===== config.mk =====
export PLATFORM = ihp-sg13g2
export DESIGN_NAME = mlp_load_sequencer_flat
export DESIGN_NICKNAME = d
export VERILOG_FILES = /design/src/rtl/mlp_acc_pkg.sv /design/src/rtl/mlp_load_sequencer_if.sv /design/src/rtl/mlp_res_fifo.sv /design/src/rtl/mlp_load_sequencer.sv /design/src/flat_wrapper.sv
export SDC_FILE = /design/constraint.sdc
export NUM_CORES = 1
export LEC_CHECK = 0
export BUFFER_PORTS_ARGS = -buffer_cell sg13g2_buf_2
export CAP_MARGIN = 15
export CORE_UTILIZATION = 50
export DETAILED_ROUTE_END_ITERATION = 16
export PLACE_DENSITY = 0.81
export SYNTH_ARGS = -nofsm -noshare
export SYNTH_HDL_FRONTEND = slang
export SYNTH_SLANG_ARGS = --single-unit
export TNS_END_PERCENT = 10

===== constraint.sdc =====
create_clock -name clk -period 3.7 [get_ports clk]
set_input_delay 0.185 -clock clk [delete_from_list [all_inputs] [get_ports clk]]
set_output_delay 0.185 -clock clk [all_outputs]
set_load 0.005 [all_outputs]

===== src/rtl/mlp_acc_pkg.sv =====
`default_nettype none
// ============================================================================
// Package     : mlp_acc_pkg
// Description : Shared types and default sizing for the MLP load sequencer.
// Revision    : 1.0 - initial release
// ============================================================================
package mlp_acc_pkg;

  localparam int DATA_W         = 32;
  localparam int NUM_IN_ROWS    = 16;
  localparam int NUM_LAYERS_MAX = 8;
  localparam int NUM_WT_BEATS   = 8;
  localparam int RES_PER_LAYER  = 8;

  localparam int ROW_W   = (NUM_IN_ROWS    > 1) ? $clog2(NUM_IN_ROWS)    : 1;
  localparam int LAYER_W = (NUM_LAYERS_MAX > 1) ? $clog2(NUM_LAYERS_MAX) : 1;
  localparam int WT_W    = (NUM_WT_BEATS   > 1) ? $clog2(NUM_WT_BEATS)   : 1;

  typedef logic [DATA_W-1:0] word_t;

  typedef enum logic [2:0] {
    ST_IDLE     = 3'd0,
    ST_LOAD_IN  = 3'd1,
    ST_LOAD_WT  = 3'd2,
    ST_WAIT_RES = 3'd3,
    ST_DONE     = 3'd4
  } seq_state_e;

endpackage
`default_nettype wire


===== src/rtl/mlp_load_sequencer_if.sv =====
`default_nettype none
// ============================================================================
// Interface   : mlp_load_sequencer_if
// Description : Stream input, accelerator load/result and result-FIFO output
//               signals of the load sequencer.
// Revision    : 1.0 - initial release
// ============================================================================
interface mlp_load_sequencer_if #(
  parameter int DATA_W  = mlp_acc_pkg::DATA_W,
  parameter int ROW_W   = mlp_acc_pkg::ROW_W,
  parameter int LAYER_W = mlp_acc_pkg::LAYER_W,
  parameter int WT_W    = mlp_acc_pkg::WT_W
);
  // word stream in
  logic               s_valid_i;
  logic [DATA_W-1:0]  s_data_i;
  logic               s_ready_o;
  // accelerator load side
  logic               load_en_o;
  logic [DATA_W-1:0]  load_payload_o;
  logic               load_type_o;
  logic [ROW_W-1:0]   input_load_number_o;
  logic [LAYER_W-1:0] layer_number_o;
  logic [WT_W-1:0]    weight_number_o;
  // accelerator results in
  logic               acc_valid_i;
  logic [DATA_W-1:0]  acc_data_i;
  // buffered results out
  logic               m_valid_o;
  logic [DATA_W-1:0]  m_data_o;
  logic               m_ready_i;

  // sequencer side
  modport master (
    input  s_valid_i, s_data_i, acc_valid_i, acc_data_i, m_ready_i,
    output s_ready_o, load_en_o, load_payload_o, load_type_o,
           input_load_number_o, layer_number_o, weight_number_o,
           m_valid_o, m_data_o
  );

  // environment side (stream source, accelerator, result sink)
  modport slave (
    output s_valid_i, s_data_i, acc_valid_i, acc_data_i, m_ready_i,
    input  s_ready_o, load_en_o, load_payload_o, load_type_o,
           input_load_number_o, layer_number_o, weight_number_o,
           m_valid_o, m_data_o
  );
endinterface
`default_nettype wire


===== src/rtl/mlp_res_fifo.sv =====
`default_nettype none
// ============================================================================
// Module      : mlp_res_fifo
// Description : Synchronous result FIFO with flush; head is registered, so a
//               word pushed into an empty FIFO is visible the next cycle.
// Revision    : 1.0 - initial release
// ============================================================================
module mlp_res_fifo #(
  parameter int DATA_W = 32,
  parameter int DEPTH  = 4
) (
  input  logic              clk,
  input  logic              rst,
  input  logic              flush,
  input  logic              push,
  input  logic              pop,
  input  logic [DATA_W-1:0] din,
  output logic [DATA_W-1:0] dout,
  output logic              full,
  output logic              empty
);
  localparam int AW = (DEPTH > 1) ? $clog2(DEPTH) : 1;

  logic [DATA_W-1:0] mem [DEPTH];
  logic [AW-1:0]     wr_ptr;
  logic [AW-1:0]     rd_ptr;
  logic [AW:0]       count;
  logic              do_push;
  logic              do_pop;

  assign empty   = (count == '0);
  assign full    = (count == (AW+1)'(DEPTH));
  assign do_pop  = pop && !empty && !flush;
  // a full FIFO still accepts a word when the head leaves in the same cycle
  assign do_push = push && (!full || do_pop) && !flush;
  assign dout    = empty ? '0 : mem[rd_ptr];

  // pointer and occupancy tracking; depth is a power of two so pointers wrap
  always_ff @(posedge clk) begin
    if (rst || flush) begin
      wr_ptr <= '0;
      rd_ptr <= '0;
      count  <= '0;
    end else begin
      if (do_push) wr_ptr <= wr_ptr + AW'(1);
      if (do_pop)  rd_ptr <= rd_ptr + AW'(1);
      if (do_push && !do_pop)      count <= count + (AW+1)'(1);
      else if (do_pop && !do_push) count <= count - (AW+1)'(1);
    end
  end

  // storage array, no reset needed since dout is gated by empty
  always_ff @(posedge clk) begin
    if (do_push) mem[wr_ptr] <= din;
  end
endmodule
`default_nettype wire


===== src/rtl/mlp_load_sequencer.sv =====
`default_nettype none
// ============================================================================
// Module      : mlp_load_sequencer
// Description : Turns a valid/ready word stream into accelerator load beats
//               (input rows, then weights per layer), waits for each layer's
//               results and buffers all results in a FIFO.
// Revision    : 1.0 - initial release
// ============================================================================
module mlp_load_sequencer #(
  parameter int DATA_W         = 32,
  parameter int NUM_IN_ROWS    = 16,
  parameter int NUM_LAYERS_MAX = 8,
  parameter int NUM_WT_BEATS   = 8,
  parameter int RES_PER_LAYER  = 8,
  parameter int FIFO_DEPTH     = 4,
  parameter int TIMEOUT_CYC    = 1024,
  localparam int ROW_W   = (NUM_IN_ROWS    > 1) ? $clog2(NUM_IN_ROWS)    : 1,
  localparam int LAYER_W = (NUM_LAYERS_MAX > 1) ? $clog2(NUM_LAYERS_MAX) : 1,
  localparam int WT_W    = (NUM_WT_BEATS   > 1) ? $clog2(NUM_WT_BEATS)   : 1
) (
  input  logic               clk,
  input  logic               rst,
  input  logic               start_i,
  input  logic [LAYER_W-1:0] last_layer_i,
  input  logic               abort_i,
  output logic               busy_o,
  output logic               done_o,
  output logic               err_timeout_o,
  output logic               overflow_o,
  mlp_load_sequencer_if.master bus
);
  import mlp_acc_pkg::*;

  localparam int RES_W  = (RES_PER_LAYER > 1) ? $clog2(RES_PER_LAYER) : 1;
  localparam int IDLE_W = (TIMEOUT_CYC   > 1) ? $clog2(TIMEOUT_CYC)   : 1;

  localparam logic [ROW_W-1:0]  ROW_LAST  = ROW_W'(NUM_IN_ROWS - 1);
  localparam logic [WT_W-1:0]   WT_LAST   = WT_W'(NUM_WT_BEATS - 1);
  localparam logic [RES_W-1:0]  RES_LAST  = RES_W'(RES_PER_LAYER - 1);
  localparam logic [IDLE_W-1:0] IDLE_LAST = IDLE_W'(TIMEOUT_CYC - 1);

  seq_state_e         state;
  logic [ROW_W-1:0]   row_cnt;
  logic [WT_W-1:0]    wt_cnt;
  logic [LAYER_W-1:0] layer;
  logic [LAYER_W-1:0] last_layer;
  logic [RES_W-1:0]   res_cnt;
  logic [IDLE_W-1:0]  idle_cnt;
  logic               err_timeout;
  logic               overflow;

  logic               load_en;
  logic               load_type;
  logic [DATA_W-1:0]  load_payload;
  logic [ROW_W-1:0]   row_num;
  logic [WT_W-1:0]    wt_num;

  logic               start_accept;
  logic               fifo_push;
  logic               fifo_pop;
  logic               fifo_full;
  logic               fifo_empty;
  logic               fifo_drop;

  assign start_accept = (state == ST_IDLE) && start_i && !abort_i;

  // results are captured in every state except IDLE; abort flushes instead
  assign fifo_push = bus.acc_valid_i && (state != ST_IDLE);
  assign fifo_pop  = !fifo_empty && bus.m_ready_i;
  assign fifo_drop = fifo_push && fifo_full && !fifo_pop && !abort_i;

  mlp_res_fifo #(
    .DATA_W (DATA_W),
    .DEPTH  (FIFO_DEPTH)
  ) u_res_fifo (
    .clk   (clk),
    .rst   (rst),
    .flush (abort_i),
    .push  (fifo_push),
    .pop   (fifo_pop),
    .din   (bus.acc_data_i),
    .dout  (bus.m_data_o),
    .full  (fifo_full),
    .empty (fifo_empty)
  );

  // phase sequencing, beat counters and the registered load outputs
  always_ff @(posedge clk) begin
    if (rst) begin
      state        <= ST_IDLE;
      row_cnt      <= '0;
      wt_cnt       <= '0;
      layer        <= '0;
      last_layer   <= '0;
      res_cnt      <= '0;
      idle_cnt     <= '0;
      err_timeout  <= 1'b0;
      load_en      <= 1'b0;
      load_type    <= 1'b0;
      load_payload <= '0;
      row_num      <= '0;
      wt_num       <= '0;
    end else begin
      load_en <= 1'b0;
      if (abort_i) begin
        // a handshake in the abort cycle is dropped, not forwarded
        state <= ST_IDLE;
      end else begin
        unique case (state)
          ST_IDLE: begin
            if (start_i) begin
              state       <= ST_LOAD_IN;
              row_cnt     <= '0;
              wt_cnt      <= '0;
              layer       <= '0;
              res_cnt     <= '0;
              idle_cnt    <= '0;
              last_layer  <= last_layer_i;
              err_timeout <= 1'b0;
            end
          end
          ST_LOAD_IN: begin
            if (bus.s_valid_i) begin
              load_en      <= 1'b1;
              load_type    <= 1'b1;
              load_payload <= bus.s_data_i;
              row_num      <= row_cnt;
              if (row_cnt == ROW_LAST) begin
                state  <= ST_LOAD_WT;
                layer  <= '0;
                wt_cnt <= '0;
              end else begin
                row_cnt <= row_cnt + ROW_W'(1);
              end
            end
          end
          ST_LOAD_WT: begin
            if (bus.s_valid_i) begin
              load_en      <= 1'b1;
              load_type    <= 1'b0;
              load_payload <= bus.s_data_i;
              wt_num       <= wt_cnt;
              if (wt_cnt == WT_LAST) begin
                state    <= ST_WAIT_RES;
                res_cnt  <= '0;
                idle_cnt <= '0;
              end else begin
                wt_cnt <= wt_cnt + WT_W'(1);
              end
            end
          end
          ST_WAIT_RES: begin
            if (bus.acc_valid_i) begin
              idle_cnt <= '0;
              if (res_cnt == RES_LAST) begin
                res_cnt <= '0;
                if (layer == last_layer) begin
                  state <= ST_DONE;
                end else begin
                  layer  <= layer + LAYER_W'(1);
                  wt_cnt <= '0;
                  state  <= ST_LOAD_WT;
                end
              end else begin
                res_cnt <= res_cnt + RES_W'(1);
              end
            end else if (idle_cnt == IDLE_LAST) begin
              err_timeout <= 1'b1;
              state       <= ST_DONE;
            end else begin
              idle_cnt <= idle_cnt + IDLE_W'(1);
            end
          end
          ST_DONE: state <= ST_IDLE;
          default: state <= ST_IDLE;
        endcase
      end
    end
  end

  // sticky overflow: set on a dropped result, cleared by an accepted start
  always_ff @(posedge clk) begin
    if (rst) begin
      overflow <= 1'b0;
    end else if (start_accept) begin
      overflow <= 1'b0;
    end else if (fifo_drop) begin
      overflow <= 1'b1;
    end
  end

  assign busy_o        = (state != ST_IDLE);
  assign done_o        = (state == ST_DONE);
  assign err_timeout_o = err_timeout;
  assign overflow_o    = overflow;

  assign bus.s_ready_o           = (state == ST_LOAD_IN) || (state == ST_LOAD_WT);
  assign bus.load_en_o           = load_en;
  assign bus.load_type_o         = load_type;
  assign bus.load_payload_o      = load_payload;
  assign bus.input_load_number_o = row_num;
  assign bus.weight_number_o     = wt_num;
  assign bus.layer_number_o      = layer;
  assign bus.m_valid_o           = !fifo_empty;
endmodule
`default_nettype wire


===== src/flat_wrapper.sv =====
// flat-port wrapper written by rule: the top's interface ports become plain ports
module mlp_load_sequencer_flat import mlp_acc_pkg::*;
#(
  parameter int DATA_W         = 32,
  parameter int NUM_IN_ROWS    = 16,
  parameter int NUM_LAYERS_MAX = 8,
  parameter int NUM_WT_BEATS   = 8,
  parameter int RES_PER_LAYER  = 8,
  parameter int FIFO_DEPTH     = 4,
  parameter int TIMEOUT_CYC    = 1024,
  localparam int ROW_W   = (NUM_IN_ROWS    > 1) ? $clog2(NUM_IN_ROWS)    : 1,
  localparam int LAYER_W = (NUM_LAYERS_MAX > 1) ? $clog2(NUM_LAYERS_MAX) : 1,
  localparam int WT_W    = (NUM_WT_BEATS   > 1) ? $clog2(NUM_WT_BEATS)   : 1
)
  (clk, rst, start_i, last_layer_i, abort_i, busy_o, done_o, err_timeout_o, overflow_o, bus_s_valid_i, bus_s_data_i, bus_acc_valid_i, bus_acc_data_i, bus_m_ready_i, bus_s_ready_o, bus_load_en_o, bus_load_payload_o, bus_load_type_o, bus_input_load_number_o, bus_layer_number_o, bus_weight_number_o, bus_m_valid_o, bus_m_data_o);
  mlp_load_sequencer_if #(.DATA_W(DATA_W)) bus_i ();
  input  logic clk;
  input  logic rst;
  input  logic start_i;
  input  logic [LAYER_W-1:0] last_layer_i;
  input  logic abort_i;
  output logic busy_o;
  output logic done_o;
  output logic err_timeout_o;
  output logic overflow_o;
  input wire logic [$bits(bus_i.s_valid_i)-1:0] bus_s_valid_i;
  input wire logic [$bits(bus_i.s_data_i)-1:0] bus_s_data_i;
  input wire logic [$bits(bus_i.acc_valid_i)-1:0] bus_acc_valid_i;
  input wire logic [$bits(bus_i.acc_data_i)-1:0] bus_acc_data_i;
  input wire logic [$bits(bus_i.m_ready_i)-1:0] bus_m_ready_i;
  output wire logic [$bits(bus_i.s_ready_o)-1:0] bus_s_ready_o;
  output wire logic [$bits(bus_i.load_en_o)-1:0] bus_load_en_o;
  output wire logic [$bits(bus_i.load_payload_o)-1:0] bus_load_payload_o;
  output wire logic [$bits(bus_i.load_type_o)-1:0] bus_load_type_o;
  output wire logic [$bits(bus_i.input_load_number_o)-1:0] bus_input_load_number_o;
  output wire logic [$bits(bus_i.layer_number_o)-1:0] bus_layer_number_o;
  output wire logic [$bits(bus_i.weight_number_o)-1:0] bus_weight_number_o;
  output wire logic [$bits(bus_i.m_valid_o)-1:0] bus_m_valid_o;
  output wire logic [$bits(bus_i.m_data_o)-1:0] bus_m_data_o;
  assign bus_i.s_valid_i = bus_s_valid_i;
  assign bus_i.s_data_i = bus_s_data_i;
  assign bus_i.acc_valid_i = bus_acc_valid_i;
  assign bus_i.acc_data_i = bus_acc_data_i;
  assign bus_i.m_ready_i = bus_m_ready_i;
  assign bus_s_ready_o = bus_i.s_ready_o;
  assign bus_load_en_o = bus_i.load_en_o;
  assign bus_load_payload_o = bus_i.load_payload_o;
  assign bus_load_type_o = bus_i.load_type_o;
  assign bus_input_load_number_o = bus_i.input_load_number_o;
  assign bus_layer_number_o = bus_i.layer_number_o;
  assign bus_weight_number_o = bus_i.weight_number_o;
  assign bus_m_valid_o = bus_i.m_valid_o;
  assign bus_m_data_o = bus_i.m_data_o;
  mlp_load_sequencer #(.DATA_W(DATA_W), .NUM_IN_ROWS(NUM_IN_ROWS), .NUM_LAYERS_MAX(NUM_LAYERS_MAX), .NUM_WT_BEATS(NUM_WT_BEATS), .RES_PER_LAYER(RES_PER_LAYER), .FIFO_DEPTH(FIFO_DEPTH), .TIMEOUT_CYC(TIMEOUT_CYC)) u_core (.clk(clk), .rst(rst), .start_i(start_i), .last_layer_i(last_layer_i), .abort_i(abort_i), .busy_o(busy_o), .done_o(done_o), .err_timeout_o(err_timeout_o), .overflow_o(overflow_o), .bus(bus_i));
endmodule

===== ihp-sg13g2_excerpts/config.mk =====
# Some lines of ihp-sg13g2/config.mk
# The design's config.mk overrides what is set with ?=.
export DONT_USE_CELLS += \
sg13g2_lgcp_1 \
sg13g2_sighold \
sg13g2_slgcp_1 \
sg13g2_dfrbp_2
export MIN_ROUTING_LAYER    ?= Metal2
export MAX_ROUTING_LAYER    ?= Metal5

===== ihp-sg13g2_excerpts/tech.lef =====
# Some lines of ihp-sg13g2/lef/sg13g2_tech.lef
LAYER Metal1
  TYPE ROUTING ;
  DIRECTION HORIZONTAL ;
  PITCH 0.42 ;
  WIDTH 0.16 ;
END Metal1
LAYER Metal2
  TYPE ROUTING ;
  DIRECTION VERTICAL ;
  PITCH 0.48 ;
  WIDTH 0.20 ;
END Metal2
LAYER Metal3
  TYPE ROUTING ;
  DIRECTION HORIZONTAL ;
  PITCH 0.42 ;
  WIDTH 0.20 ;
END Metal3
LAYER Metal4
  TYPE ROUTING ;
  DIRECTION VERTICAL ;
  PITCH 0.48 ;
  WIDTH 0.20 ;
END Metal4
LAYER Metal5
  TYPE ROUTING ;
  DIRECTION HORIZONTAL ;
  PITCH 0.42 ;
  WIDTH 0.20 ;
END Metal5
# Some lines of ihp-sg13g2/lef/sg13g2_stdcell.lef
SITE CoreSite
  CLASS CORE ;
  SIZE 0.48 BY 3.78 ;
END CoreSite

===== ihp-sg13g2_excerpts/setRC.tcl =====
# Some lines of ihp-sg13g2/setRC.tcl
# Resistance in kohm and capacitance in pF, per um of wire. Final timing uses extracted values instead.
set_layer_rc -layer Metal2 -resistance 2.53519E-03 -capacitance 1.69121E-04
set_layer_rc -layer Metal3 -resistance 1.54329E-03 -capacitance 1.82832E-04
set_layer_rc -layer Metal4 -resistance 6.31424E-04 -capacitance 1.66454E-04
set_layer_rc -layer Metal5 -resistance 6.84051E-04 -capacitance 8.57431E-05
set_wire_rc -signal -resistance 2.07259E-03 -capacitance 1.73072E-04
set_wire_rc -clock -resistance 2.48603E-03 -capacitance 1.44812E-04

===== ihp-sg13g2_excerpts/cells.lib =====
/* Parts of the Liberty data used for synthesis and timing (excerpt, values as in the source). It
   holds, for a selection of cell families, the type with the most instances after synthesis of run
   1. It also covers part of the worst setup path after layout of run 1. Some of that path's arcs
   have their delay table, with only the index points near the path's slews and loads. Of an arc's
   conditions, only those that set its delay on the path are kept. Other cells, attributes and
   tables are omitted. */
/* ihp-sg13g2/lib/sg13g2_stdcell_typ_1p20V_25C.lib */
library (sg13g2_stdcell_typ_1p20V_25C) {
  delay_model : table_lookup;
  capacitive_load_unit (1,pf);
  leakage_power_unit : "1pW";
  time_unit : "1ns";
  voltage_unit : "1V";
  nom_temperature : 25;
  nom_voltage : 1.2;
  operating_conditions (sg13g2_stdcell_typ_1p20V_25C) {
    process : 1;
    temperature : 25;
    voltage : 1.2;
  }
  lu_table_template (TIMING_DELAY_7x7ds1) {
    variable_1 : input_net_transition;
    variable_2 : total_output_net_capacitance;
  }
  cell (sg13g2_a21oi_1) {
    area : 9.072;
    cell_leakage_power : 114.477;
    pin (Y) {
      direction : "output";
      function : "!((A1*A2)+B1)";
    }
    pin (A1) {
      direction : "input";
      capacitance : 0.00301392;
    }
    pin (A2) {
      direction : "input";
      capacitance : 0.00304949;
    }
    pin (B1) {
      direction : "input";
      capacitance : 0.00287829;
    }
  }
  cell (sg13g2_and2_1) {
    area : 9.072;
    pin (X) {
      direction : "output";
      function : "(A*B)";
      timing () {
        related_pin : "B";
        timing_sense : positive_unate;
        timing_type : combinational;
        cell_fall (TIMING_DELAY_7x7ds1) {
          index_1 ("0.0186, 0.0966");
          index_2 ("0.001, 0.0234, 0.039");
          values ( \
            "0.0614448, 0.117965, 0.153018", \
            "0.0973659, 0.155017, 0.190214" \
          );
        }
      }
    }
    pin (A) {
      direction : "input";
      capacitance : 0.00254256;
    }
    pin (B) {
      direction : "input";
      capacitance : 0.00253612;
    }
  }
  cell (sg13g2_buf_1) {
    area : 7.2576;
    pin (X) {
      direction : "output";
      function : "A";
      timing () {
        related_pin : "A";
        timing_sense : positive_unate;
        timing_type : combinational;
        cell_rise (TIMING_DELAY_7x7ds1) {
          index_1 ("0.3294, 0.6408");
          index_2 ("0.0648, 0.108");
          values ( \
            "0.317797, 0.437829", \
            "0.363637, 0.483223" \
          );
        }
      }
    }
    pin (A) {
      direction : "input";
      capacitance : 0.00226339;
    }
  }
  cell (sg13g2_buf_2) {
    area : 9.072;
    pin (X) {
      direction : "output";
      function : "A";
      timing () {
        related_pin : "A";
        timing_sense : positive_unate;
        timing_type : combinational;
        cell_fall (TIMING_DELAY_7x7ds1) {
          index_1 ("0.0186, 0.0966");
          index_2 ("0.001, 0.0468");
          values ( \
            "0.0610477, 0.122568", \
            "0.0973287, 0.160149" \
          );
        }
      }
    }
    pin (A) {
      direction : "input";
      capacitance : 0.00261926;
    }
  }
  cell (sg13g2_dfrbpq_1) {
    area : 48.9888;
    cell_leakage_power : 510.516;
    pin (Q) {
      direction : "output";
      function : "IQ";
      timing () {
        related_pin : "CLK";
        timing_sense : non_unate;
        timing_type : rising_edge;
        cell_rise (TIMING_DELAY_7x7ds1) {
          index_1 ("0.0186, 0.0966");
          index_2 ("0.039, 0.0648, 0.108, 0.18");
          values ( \
            "0.264872, 0.336742, 0.456284, 0.655461", \
            "0.303134, 0.374646, 0.494267, 0.693571" \
          );
        }
      }
    }
    pin (CLK) {
      direction : "input";
      capacitance : 0.00276968;
    }
    pin (D) {
      direction : "input";
      capacitance : 0.00141962;
    }
    pin (RESET_B) {
      direction : "input";
      capacitance : 0.00508666;
    }
    ff (IQ,IQN) {
      clear : "RESET_B'";
      clocked_on : "CLK";
      next_state : "D";
    }
  }
  cell (sg13g2_mux2_1) {
    area : 18.144;
    cell_leakage_power : 246.339;
    pin (X) {
      direction : "output";
      function : "(!S*A0)+(S*A1)";
    }
    pin (A0) {
      direction : "input";
      capacitance : 0.00278055;
    }
    pin (A1) {
      direction : "input";
      capacitance : 0.00288461;
    }
    pin (S) {
      direction : "input";
      capacitance : 0.00505031;
    }
  }
  cell (sg13g2_mux4_1) {
    area : 38.1024;
    pin (X) {
      direction : "output";
      function : "(A0*(!S0*!S1))+(A1*(S0*!S1))+(A2*(!S0*S1))+(A3*(S0*S1))";
      timing () {
        related_pin : "S0";
        timing_sense : negative_unate;
        timing_type : combinational;
        when : "(A2 * !A3 * S1)";
        cell_fall (TIMING_DELAY_7x7ds1) {
          index_1 ("0.174, 0.3294");
          index_2 ("0.001, 0.0234, 0.039");
          values ( \
            "0.259685, 0.3404, 0.380296", \
            "0.296848, 0.377372, 0.417106" \
          );
        }
      }
    }
    pin (A0) {
      direction : "input";
      capacitance : 0.0027824;
    }
    pin (A1) {
      direction : "input";
      capacitance : 0.00275974;
    }
    pin (A2) {
      direction : "input";
      capacitance : 0.00278105;
    }
    pin (A3) {
      direction : "input";
      capacitance : 0.00284281;
    }
    pin (S0) {
      direction : "input";
      capacitance : 0.00824878;
    }
    pin (S1) {
      direction : "input";
      capacitance : 0.00501805;
    }
  }
  cell (sg13g2_nand2_1) {
    area : 7.2576;
    cell_leakage_power : 81.2456;
    pin (Y) {
      direction : "output";
      function : "!(A*B)";
    }
    pin (A) {
      direction : "input";
      capacitance : 0.00288593;
    }
    pin (B) {
      direction : "input";
      capacitance : 0.00297812;
    }
  }
}

# After elaboration in Yosys (flattened, before gate mapping)
# Memory sizes are Yosys's and may differ from the RTL's. A register that Yosys moved wholly into a read port is not among the register bits.
# Cells that the tools add are included.
[classes] mux=53 n_addsub=9 eq_ne=25 n_reduce_logical=48 bitwise=2
[ops] op="$mux 3" n=26
[ops] op="$mux 10" n=5
[ops] op="$mux 32" n=1
[ops] op="$pmux 10 s3" n=1
[ops] op="$pmux 3 s4" n=2
[ops] op="$pmux 3 s3" n=2
[ops] op="$ne 2x2->1 const B" n=8
[ops] op="$logic_and 1x1->1" n=13
[ops] op="$add 3x1->3 const B" n=4
[ops] op="$eq 3x3->1 const B" n=4
[ops] op="$mux 4" n=3
[ops] op="$reduce_and 3->1" n=4
[ops] op="$reduce_and 6->1" n=2
[ops] op="$add 10x1->10 const B" n=1
[ops] op="$eq 10x10->1 const B" n=1
[ops] op="$reduce_and 10->1" n=1
[ops] op="$reduce_and 5->1" n=2
[ops] op="$reduce_bool 3->1" n=3
[ops] op="$mux 1" n=8
[ops] op="$ne 2x1->1 const B" n=4
[ops] op="$pmux 4 s2" n=1
[ops] op="$reduce_and 8->1" n=1
[ops] op="$reduce_bool 2->1" n=4
[ops] op="$reduce_and 7->1" n=1
[ops] op="other kinds (19)" n=35
[totals] out_inout_bits=82 register_bits=79 ram_bits=128 mem_count=1 in_bits=74
[memory_table] memory="u_core.u_res_fifo.mem" depth=4 width=32 read_ports=1 rd_clocked_by_memory_dff=1 wr=1 line="mlp_res_fifo.sv:24" source="logic [DATA_W-1:0] mem [DEPTH];"

# Depth between registers and ports, before layout
# Gate-level depths: netlist of run 1.
[depth] depth_word=12 depth_mapped=9

# Modules after synthesis
# A second synthesis of run 1 with hierarchy kept.
[unflattened] hier_cells=837 area_unflattened_um2=18220.0
[modules_own_cells] module="mlp_res_fifo" n_inst=1 cells_each=408 seq_area_each_um2=6711.5 area_per_inst_um2=11472.5
[modules_own_cells] module="mlp_load_sequencer" n_inst=1 cells_each=429 seq_area_each_um2=3527.2 area_per_inst_um2=6747.5

# Worst setup path before layout of run 1
# OpenSTA, ideal clock, no wires.
[synth_path] path_kind="register to output" start="register (tool-made name)" end="output bus_m_data_o[10]" path_slack_ps=2472 stages_incl_launch_ff=5 path_buffers=2 t_required_ps=3515 arrival_time_ps=1043 cell_sequence="dfrbpq_1 -> buf_1 -> buf_1 -> mux4_1 -> and2_1"
[synth_rtl] item="end: declaration" line="flat_wrapper.sv:39" source="output wire logic [$bits(bus_i.m_data_o)-1:0] bus_m_data_o;"

# Cells and area after synthesis of run 1, for the excerpt's cell types
[synth_cells_by_type] cell_type="dfrbpq_1" n=209 area_um2=10238.7
[synth_cells_by_type] cell_type="mux2_1" n=137 area_um2=2485.7
[synth_cells_by_type] cell_type="nand2_1" n=90 area_um2=653.2
[synth_cells_by_type] cell_type="a21oi_1" n=68 area_um2=616.9
[synth_cells_by_type] cell_type="and2_1" n=42 area_um2=381.0
[synth_cells_by_type] cell_type="buf_1" n=33 area_um2=239.5
[synth_cells_by_type] cell_type="mux4_1" n=32 area_um2=1219.3
[synth_cells_by_type] cell_type="buf_2" n=27 area_um2=244.9
[synth_cells_by_type] cell_type="types not in the excerpt (25)" n=203 area_um2=2110.1
[synth_cells_by_type] cell_type="total" n=841 area_um2=18189.4

# Worst setup path after layout of run 1, arc by arc
# Loads are pin plus wire capacitance. Wire resistance can move a delay away from a plain table lookup.
[layout_path_start] path_kind="register to output" launch_clk_at_ns=0.2992
[layout_arcs] cell_type="dfrbpq_1" pins="CLK to Q" edge_in_out="rise to rise" input_wire_delay_ns=0.0000 in_slew_ns=0.0264 fanout=8 load_cap_pF=0.0876 cell_delay_ns=0.4029 t_out_ns=0.7021
[layout_arcs] cell_type="buf_1" pins="A to X" edge_in_out="rise to rise" input_wire_delay_ns=0.0011 in_slew_ns=0.3567 fanout=8 load_cap_pF=0.0836 cell_delay_ns=0.3732 t_out_ns=1.0764
[layout_arcs] cell_type="buf_1" pins="A to X" edge_in_out="rise to rise" input_wire_delay_ns=0.0016 in_slew_ns=0.3435 fanout=6 load_cap_pF=0.0781 cell_delay_ns=0.3556 t_out_ns=1.4336
[layout_arcs] cell_type="mux4_1" pins="S0 to X" edge_in_out="rise to fall" input_wire_delay_ns=0.0018 in_slew_ns=0.3217 fanout=1 load_cap_pF=0.0101 cell_delay_ns=0.3278 t_out_ns=1.7632
[layout_arcs] cell_type="and2_1" pins="B to X" edge_in_out="fall to fall" input_wire_delay_ns=0.0002 in_slew_ns=0.0636 fanout=1 load_cap_pF=0.0052 cell_delay_ns=0.0928 t_out_ns=1.8562
[layout_arcs] cell_type="buf_2" pins="A to X" edge_in_out="fall to fall" input_wire_delay_ns=0.0001 in_slew_ns=0.0297 fanout=1 load_cap_pF=0.0095 cell_delay_ns=0.0777 t_out_ns=1.9339
[layout_capture] arrival_time_ns=1.9340 t_required_ns=3.5150 path_slack_ns=1.5810

==> results of run 1 <==
cell type report:
class | instances | area (um^2) | area share [%]
repair buffers | 216 | 1850 | 8.32
multi-input cells | 536 | 7080 | 31.8
flip-flops and latches | 209 | 10200 | 46.1
tie cells | 209 | 1520 | 6.82
clock buffers | 34 | 1430 | 6.45
clock inverters | 1 | 5.44 | 0.0245
inverters | 20 | 109 | 0.490
cells in the mapped netlist (6+ instances only):
| library cell | count | share of area, % |
|---|---|---|
| buf_2 | 27 | 1.3 |
| nand4_1 | 11 | 0.66 |
| nand3_1 | 15 | 0.75 |
| nor2b_1 | 14 | 0.70 |
| a21oi_1 | 68 | 3.4 |
| mux4_1 | 32 | 6.7 |
| buf_1 | 33 | 1.3 |
| mux2_1 | 137 | 14 |
| a21o_1 | 6 | 0.42 |
| nand2_1 | 90 | 3.6 |
| nor3_1 | 11 | 0.55 |
| dfrbpq_1 | 209 | 56 |
| nand3b_1 | 6 | 0.42 |
| nor2_1 | 24 | 0.96 |
| nand2b_1 | 17 | 0.85 |
| o21ai_1 | 17 | 0.85 |
| a221oi_1 | 11 | 0.88 |
| buf_4 | 9 | 0.72 |
| and2_1 | 42 | 2.1 |
| xor2_1 | 6 | 0.48 |
| buf_8 | 6 | 0.78 |
| inv_1 | 20 | 0.60 |
cells by family (layout without fill, tap and decap cells):
| kind of cell | count (synthesis) | in the layout | share of synthesized area [%] |
|---|---|---|---|
| AND/OR/NAND/NOR | 256 | 256 | 12.3 |
| flip-flops | 209 | 209 | 56.3 |
| multiplexers | 169 | 169 | 20.4 |
| AO/OA/AOI/OAI | 102 | 102 | 5.54 |
| buffers and inverters | 95 | 271 | 4.76 |
| XOR/XNOR | 9 | 9 | 0.718 |
| other | 1 | 209 | 0.0399 |
stage by stage:
step | total power [mW] | instance area, um^2 | utilization (%) | instances | worst slack [ns]
6_report | 5.54 | 22200 | 61.9 | 1225 | 1.58
5_1_grt | 5.68 | 22200 | 61.9 | 1225 | 1.42
2_1_floorplan | 3.58 | 19700 | - | 1049 | 2.47
4_1_cts | 5.56 | 22200 | 61.9 | 1225 | 1.54
3_3_place_gp | 3.67 | 20800 | 57.9 | 1190 | 1.70
3_5_place_dp | 3.68 | 20800 | 57.9 | 1190 | 1.63
registers in the layout, indices dropped and copies added, names as in the netlist, 4 cells and up, named ones only:
register / cells
u_core.row_cnt: 4
u_core.u_res_fifo.mem: 128
u_core.bus.input_load_number_o: 4
u_core.bus.load_payload_o: 32
u_core.idle_cnt: 10
layer usage:
metal	part of all wire (%)	vias up	wire [um]
Metal1	-	3708	-
Metal5	0.018	-	6
Metal2	53	3131	17200
Metal3	45	132	14800
Metal4	2.0	2	645
critical path, cell delays in order (launching register included):
cell and delay, ns:
dfrbpq_1 0.40, buf_1 0.37, buf_1 0.36, mux4_1 0.33
and2_1 0.09, buf_2 0.08
where the power goes:
| part | switching, mW | internal [mW] |
|---|---|---|
| registers | 0.0533 | 3.26 |
| logic | 0.142 | 0.210 |
| clock network | 0.643 | 1.23 |
| total | 0.838 | 4.70 |
final timing paths:
| kind | startpoint | to | slack [ns] |
|---|---|---|---|
| worst max-delay path | flip-flop | bus_m_data_o[29] | 1.58 |
| worst min-delay path | bus_s_data_i[6] | u_core.bus.load_payload_o[6]$_SDFFE_PP0P_ | 0.05 |
| worst max register to register | u_core.state[1]$_SDFFE_PP0P_ | u_core.u_res_fifo.mem[2][31]$_DFFE_PP_ | 1.61 |
| worst min register to register | u_core.bus.weight_number_o[0]$_SDFFE_PP0P_ | u_core.bus.weight_number_o[0]$_SDFFE_PP0P_ | 0.29 |
==> qor.txt, run 1 <==
Status - finished clean
Seq/Total Area, Yosys - 56.3%
Max Clock Freq - 472 MHz
Overflow after GRT - 0
Number of remaining DRC errors - 0
Wire length per cell - 26.6 um
HP Class - input pin to flip-flop
Io pins - 156
Yosys warning count - 1
Hold slack final - 0.0543 ns
Worst hold path cell count - 3
Setup Skew - 0.00555 ns
LEAKAGE - 1010 nW
Antenna Nets Post-Route - 0
CTS Hold Bufs - 0
Die height - 226 um
Initial Util - 50.6%
Yosys reg bits - 209
Worst R2R Path Depth - 6
Synth unique cells - 33
Row Count - 50
Netlist Area Pre-Place - 18200 um^2
Minimum clock period - 2.12 ns
Fin. max-slew vios - 0
Crit path kind - flip-flop to output port
Total GRT Usage - 8.42%
Largest net degree at the start of global routing - 9
RD Place Congestion - 0.580
Critical Path End Type - output port
RSZ-0062 raised after global routing - false
Critical Path Start Type - flip-flop
Layout area overhead - 22.2%
Syn_area_per_cell - 21.6 um^2
Worst IR Drop VDD - 7380 uV
Share of layout cells above drive strength 1 - 15.8%
Commonest cells after routing, fill and taps aside - dfrbpq_1 (209), tiehi (209), buf_2 (155)
Clock latency on the worst-skew pair - 0.30 ns
Vias per Instance - 5.69
DR vias - 6973
Hpwl dp - 25200 um
First-pass GRT wire length - 51000 um
Initial antenna violation count - 0
# setup viols final - 0
Maxcap violations - 0
CTS tree - done
Max-fanout violation count - 0
Least-Margin Pin Slew - 0.502 ns
Vias in the first global route - 7507
Grt peak-use layer - Metal2
Placeable Area - 35900 um^2
N_diodes - 0
Setup TNS Final - 0 ns
Post_cts resized - 0
Die W - 226 um
CTS sink cnt - 209
NumNets Final - 1298
Final period util - 57.3%
Die area - 51000 um^2
P per Cell Area - 249 nW/um^2
Critical path arrival - 1.93 ns
DR iter-0 viols - 361
Postcts setup bufs - 0
Top FF cell, synth - dfrbpq_1
CTS root buf - buf_8
Final WL - 32600 um
Worst-path clk slew - 0.03 ns
Metal3 usage - 13.7%
Final hold viol count - 0
Grt Metal4 use - 0.0688%
WP data required - 3.51 ns
Clock buffer depth - 3
CTS buffer count - 32
Worst Path Max Fanout - 8
Port buffer count - 155
CTS H-tree lvls - 2
Slew HR - 80.0%
Pre-Repair DR Iteration Count - 4
Filler Cells Inserted - 1696
Mapped Cells - 841
N_taps - 0
Metal2 track demand over resource - 20.7%
No activity file was read; power rests on OpenSTA's default activity.
==> run 2, diff against run 1 <==
- ABC_AREA: unset -> 1
- clock period: 3.7 -> 2 ns (I/O delays scaled with it)
==> run 2 against run 1 <==
  * Cell area rose by 4.0%
  * Sequential power increased by 88%
  * Via count up 27%
  * Clock-buffer cell count unchanged
  * Wire length up 13%
  * Utilization is 2.3 points higher
  * Cell count up 33%
  * Non-clock buffer count rose by 65
  * Global-route usage up 0.86 points
  * Clock power up 87%
  * Critical path depth rose by 3
  * Synthesized cell count grew 40%
==> qor.txt, run 2 <==
Minimum clock period - 1.70 ns
First-pass GRT wire length - 56800 um (was 51000 um)
Share of layout cells above drive strength 1 - 13.3% (was 15.8%)
Io pins - 156 (unchanged)
Status - finished clean (unchanged)
Final period util - 85.0%
Total GRT Usage - 9.28% (was 8.42%)
RD Place Congestion - 0.588 (was 0.580)
Fin. max-slew vios - 0 (unchanged)
Commonest cells after routing, fill and taps aside - o21ai_1 (213), dfrbpq_1 (209), tiehi (209) (was dfrbpq_1 (209), tiehi (209), buf_2 (155))
Largest Register - u_core.u_res_fifo.mem (unchanged)
Vias in the first global route - 8766 (was 7507)
P per Cell Area - 455 nW/um^2 (was 249 nW/um^2)
Slowest cell on the critical path - buf_1 (was dfrbpq_1)
Row Count - 50 (unchanged)
Largest net degree at the start of global routing - 9 (unchanged)
Number of remaining DRC errors - 0 (unchanged)
Critical Path Start Type - flip-flop (unchanged)
Clock buffer depth - 3 (unchanged)
Least-Margin Pin Slew - 0.314 ns (was 0.502 ns)
Antenna Nets Post-Route - 0 (unchanged)
CTS H-tree lvls - 2 (unchanged)
DR iter-0 viols - 440 (was 361)
Post-route total power - 10.5 mW (was 5.54 mW)
Critical path arrival - 1.60 ns (was 1.93 ns)
Most common cell after layout, fill and taps aside - o21ai_1
Pre-Repair DR Iteration Count - 5 (was 4)
CTS root buf - buf_8 (unchanged)
Multi-input logic area - 6470 um^2 (was 7080 um^2)
WP data required - 1.90 ns (was 3.51 ns)
Final hold viol count - 0 (unchanged)
Maxcap violations - 0 (unchanged)
Most area-hungry cell type in the Yosys netlist - dfrbpq_1 (unchanged)
Netlist Area Pre-Place - 18300 um^2 (was 18200 um^2)
Yosys reg bits - 209 (unchanged)
CTS buffer count - 32 (unchanged)
DR vias - 8860 (was 6973)
NumNets Final - 1701 (was 1298)
Wire length per cell - 22.7 um (was 26.6 um)
Mapped Cells - 1177 (was 841)
Yosys warning count - 1 (unchanged)
Die height - 226 um (about the same)
Die W - 226 um (about the same)
Delay of the slowest critical-path stage - 0.23 ns (was 0.40 ns)
Max-fanout violation count - 0 (unchanged)
Hold slack final - 0.0302 ns (was 0.0543 ns)
Slew HR - 87.5% (was 80.0%)
Top FF cell, synth - dfrbpq_1 (unchanged)
Worst Path Max Fanout - 8 (unchanged)
Placeable Area - 36000 um^2 (was 35900 um^2)
CTS sink cnt - 209 (unchanged)
Critical Path End Type - output port (unchanged)
N_taps - 0 (unchanged)
HP Class - input pin to flip-flop (unchanged)
Synth top area share - 56.1% (was 56.3%)
Postcts setup bufs - 0 (unchanged)
CTS tree - done (unchanged)
Initial antenna violation count - 0 (unchanged)
Top-count cell post-synth - o21ai_1 (was dfrbpq_1)
Die area - 51100 um^2 (was 51000 um^2)
Port buffer count - 155 (unchanged)
Top post-synthesis cells by area - dfrbpq_1 (56%), o21ai_1 (11%), nand2_1 (6.8%) (was dfrbpq_1 (56%), mux2_1 (14%), mux4_1 (6.7%))
Worst-path clk slew - 0.03 ns (about the same)
Worst IR Drop VDD - 11400 uV (was 7380 uV)
Crit path kind - flip-flop to output port (unchanged)
Largest register FFs - 128 (unchanged)
Layout area overhead - 26.6% (was 22.2%)
LEAKAGE - 941 nW (was 1010 nW)
Max Clock Freq - 588 MHz
RSZ-0062 raised after global routing - false (unchanged)
Overflow after GRT - 0 (unchanged)
Reg area - 10200 um^2 (unchanged)
Post_cts resized - 0 (unchanged)
R2R Setup Slk - 0.38 ns (was 1.61 ns)
N_diodes - 0 (unchanged)
Clock latency on the worst-skew pair - 0.31 ns (was 0.30 ns)
Setup TNS Final - 0 ns (unchanged)
Setup Skew - 0.00858 ns (was 0.00555 ns)
Syn_area_per_cell - 15.5 um^2 (was 21.6 um^2)
Synth unique cells - 28 (was 33)
Vias per Instance - 5.44 (was 5.69)
Worst path most repeated cell - buf_1 (unchanged)
Hpwl dp - 27300 um (was 25200 um)
Most frequent cells after synthesis - o21ai_1 (213), dfrbpq_1 (209), nand2_1 (171), inv_1 (153), a21oi_1 (134) (was dfrbpq_1 (209), mux2_1 (137), nand2_1 (90), a21oi_1 (68), and2_1 (42))
CTS Hold Bufs - 27 (was 0)
Final WL - 36900 um (was 32600 um)
Ordered list of cells on the worst path - nor2_1 > inv_1 > nor2_1 > buf_1 > buf_1 > buf_1 > a21oi_1 > buf_2 (was buf_1 > buf_1 > mux4_1 > and2_1 > buf_2)
Seq/Total Area, Yosys - 56.1% (was 56.3%)
# setup viols final - 0 (unchanged)
Initial Util - 50.7% (was 50.6%)
Filler Cells Inserted - 1812 (was 1696)
[run 2: cell count changes after synthesis, sizes merged, moves of 9 or more]
cell / change
nand2: +88
and2: -41
nor2: +9
mux4: -32
a21oi: +66
a221oi: -10
inv: +134
mux2: -137
o21ai: +196
nor3: +13
nand3: +41
nand2b: +52
nand4: -9
[run 2: worst max-delay path, delay by kind of cell (launching register included)]
family	cells	cell delay [ns]
and+or+nand+nor	2	0.23
DFF	1	0.18
buffers and inverters	5	0.80
AOI/OAI and AO/OA	1	0.08
[run 2: metal layers]
layer,routed length (um),track usage [%]
Metal5,18,0
Metal4,1300,0.232
Metal3,16100,14.7
Metal2,19500,23.1
[run 2: cell families after synthesis]
group           Yosys count  synth area share [%]
buf+inv                 227                  8.42
flops                   209                  56.1
simple gates            384                  17.5
compound gates          349                  17.4
other cells               1                0.0398
xor+xnor                  7                 0.557
[run 2: final timing paths]
kind | to | depth (start not counted) | start
max | bus_m_data_o[1] | 8 | u_core.u_res_fifo.count[0]$_SDFFE_PP0P_
min | u_core.bus.load_payload_o[26]$_SDFFE_PP0P_ | 3 | bus_s_data_i[26]
max reg2reg | u_core.bus.load_payload_o[22]$_SDFFE_PP0P_ | 10 | u_core.state[1]$_SDFFE_PP0P_
min reg2reg | u_core.u_res_fifo.mem[1][17]$_DFFE_PP_ | 2 | u_core.u_res_fifo.mem[1][17]$_DFFE_PP_
[run 2: final cells by class]
cell class | count | share of cell area (%)
clock inverter | 1 | 0.0235
multi-input combinational | 740 | 28.0
inverter | 154 | 3.63
clock buffer | 34 | 6.20
sequential | 209 | 44.3
timing repair buffer | 281 | 11.3
tie | 209 | 6.56
[run 2: power by group]
part | switching [mW] | internal, mW
logic | 0.425 | 0.365
clock network | 1.21 | 2.28
registers | 0.115 | 6.12
[run 2: metrics by stage]
stage	utilization (%)	worst slack, ns	cell area (um^2)	std cells
detailed placement	58.9	0.446	21200	1565
global route	64.2	0.0874	23100	1628
global placement	58.9	0.510	21200	1565
floorplan	-	0.861	19800	1385
finish	64.2	0.300	23100	1628
CTS	64.1	0.264	23100	1627
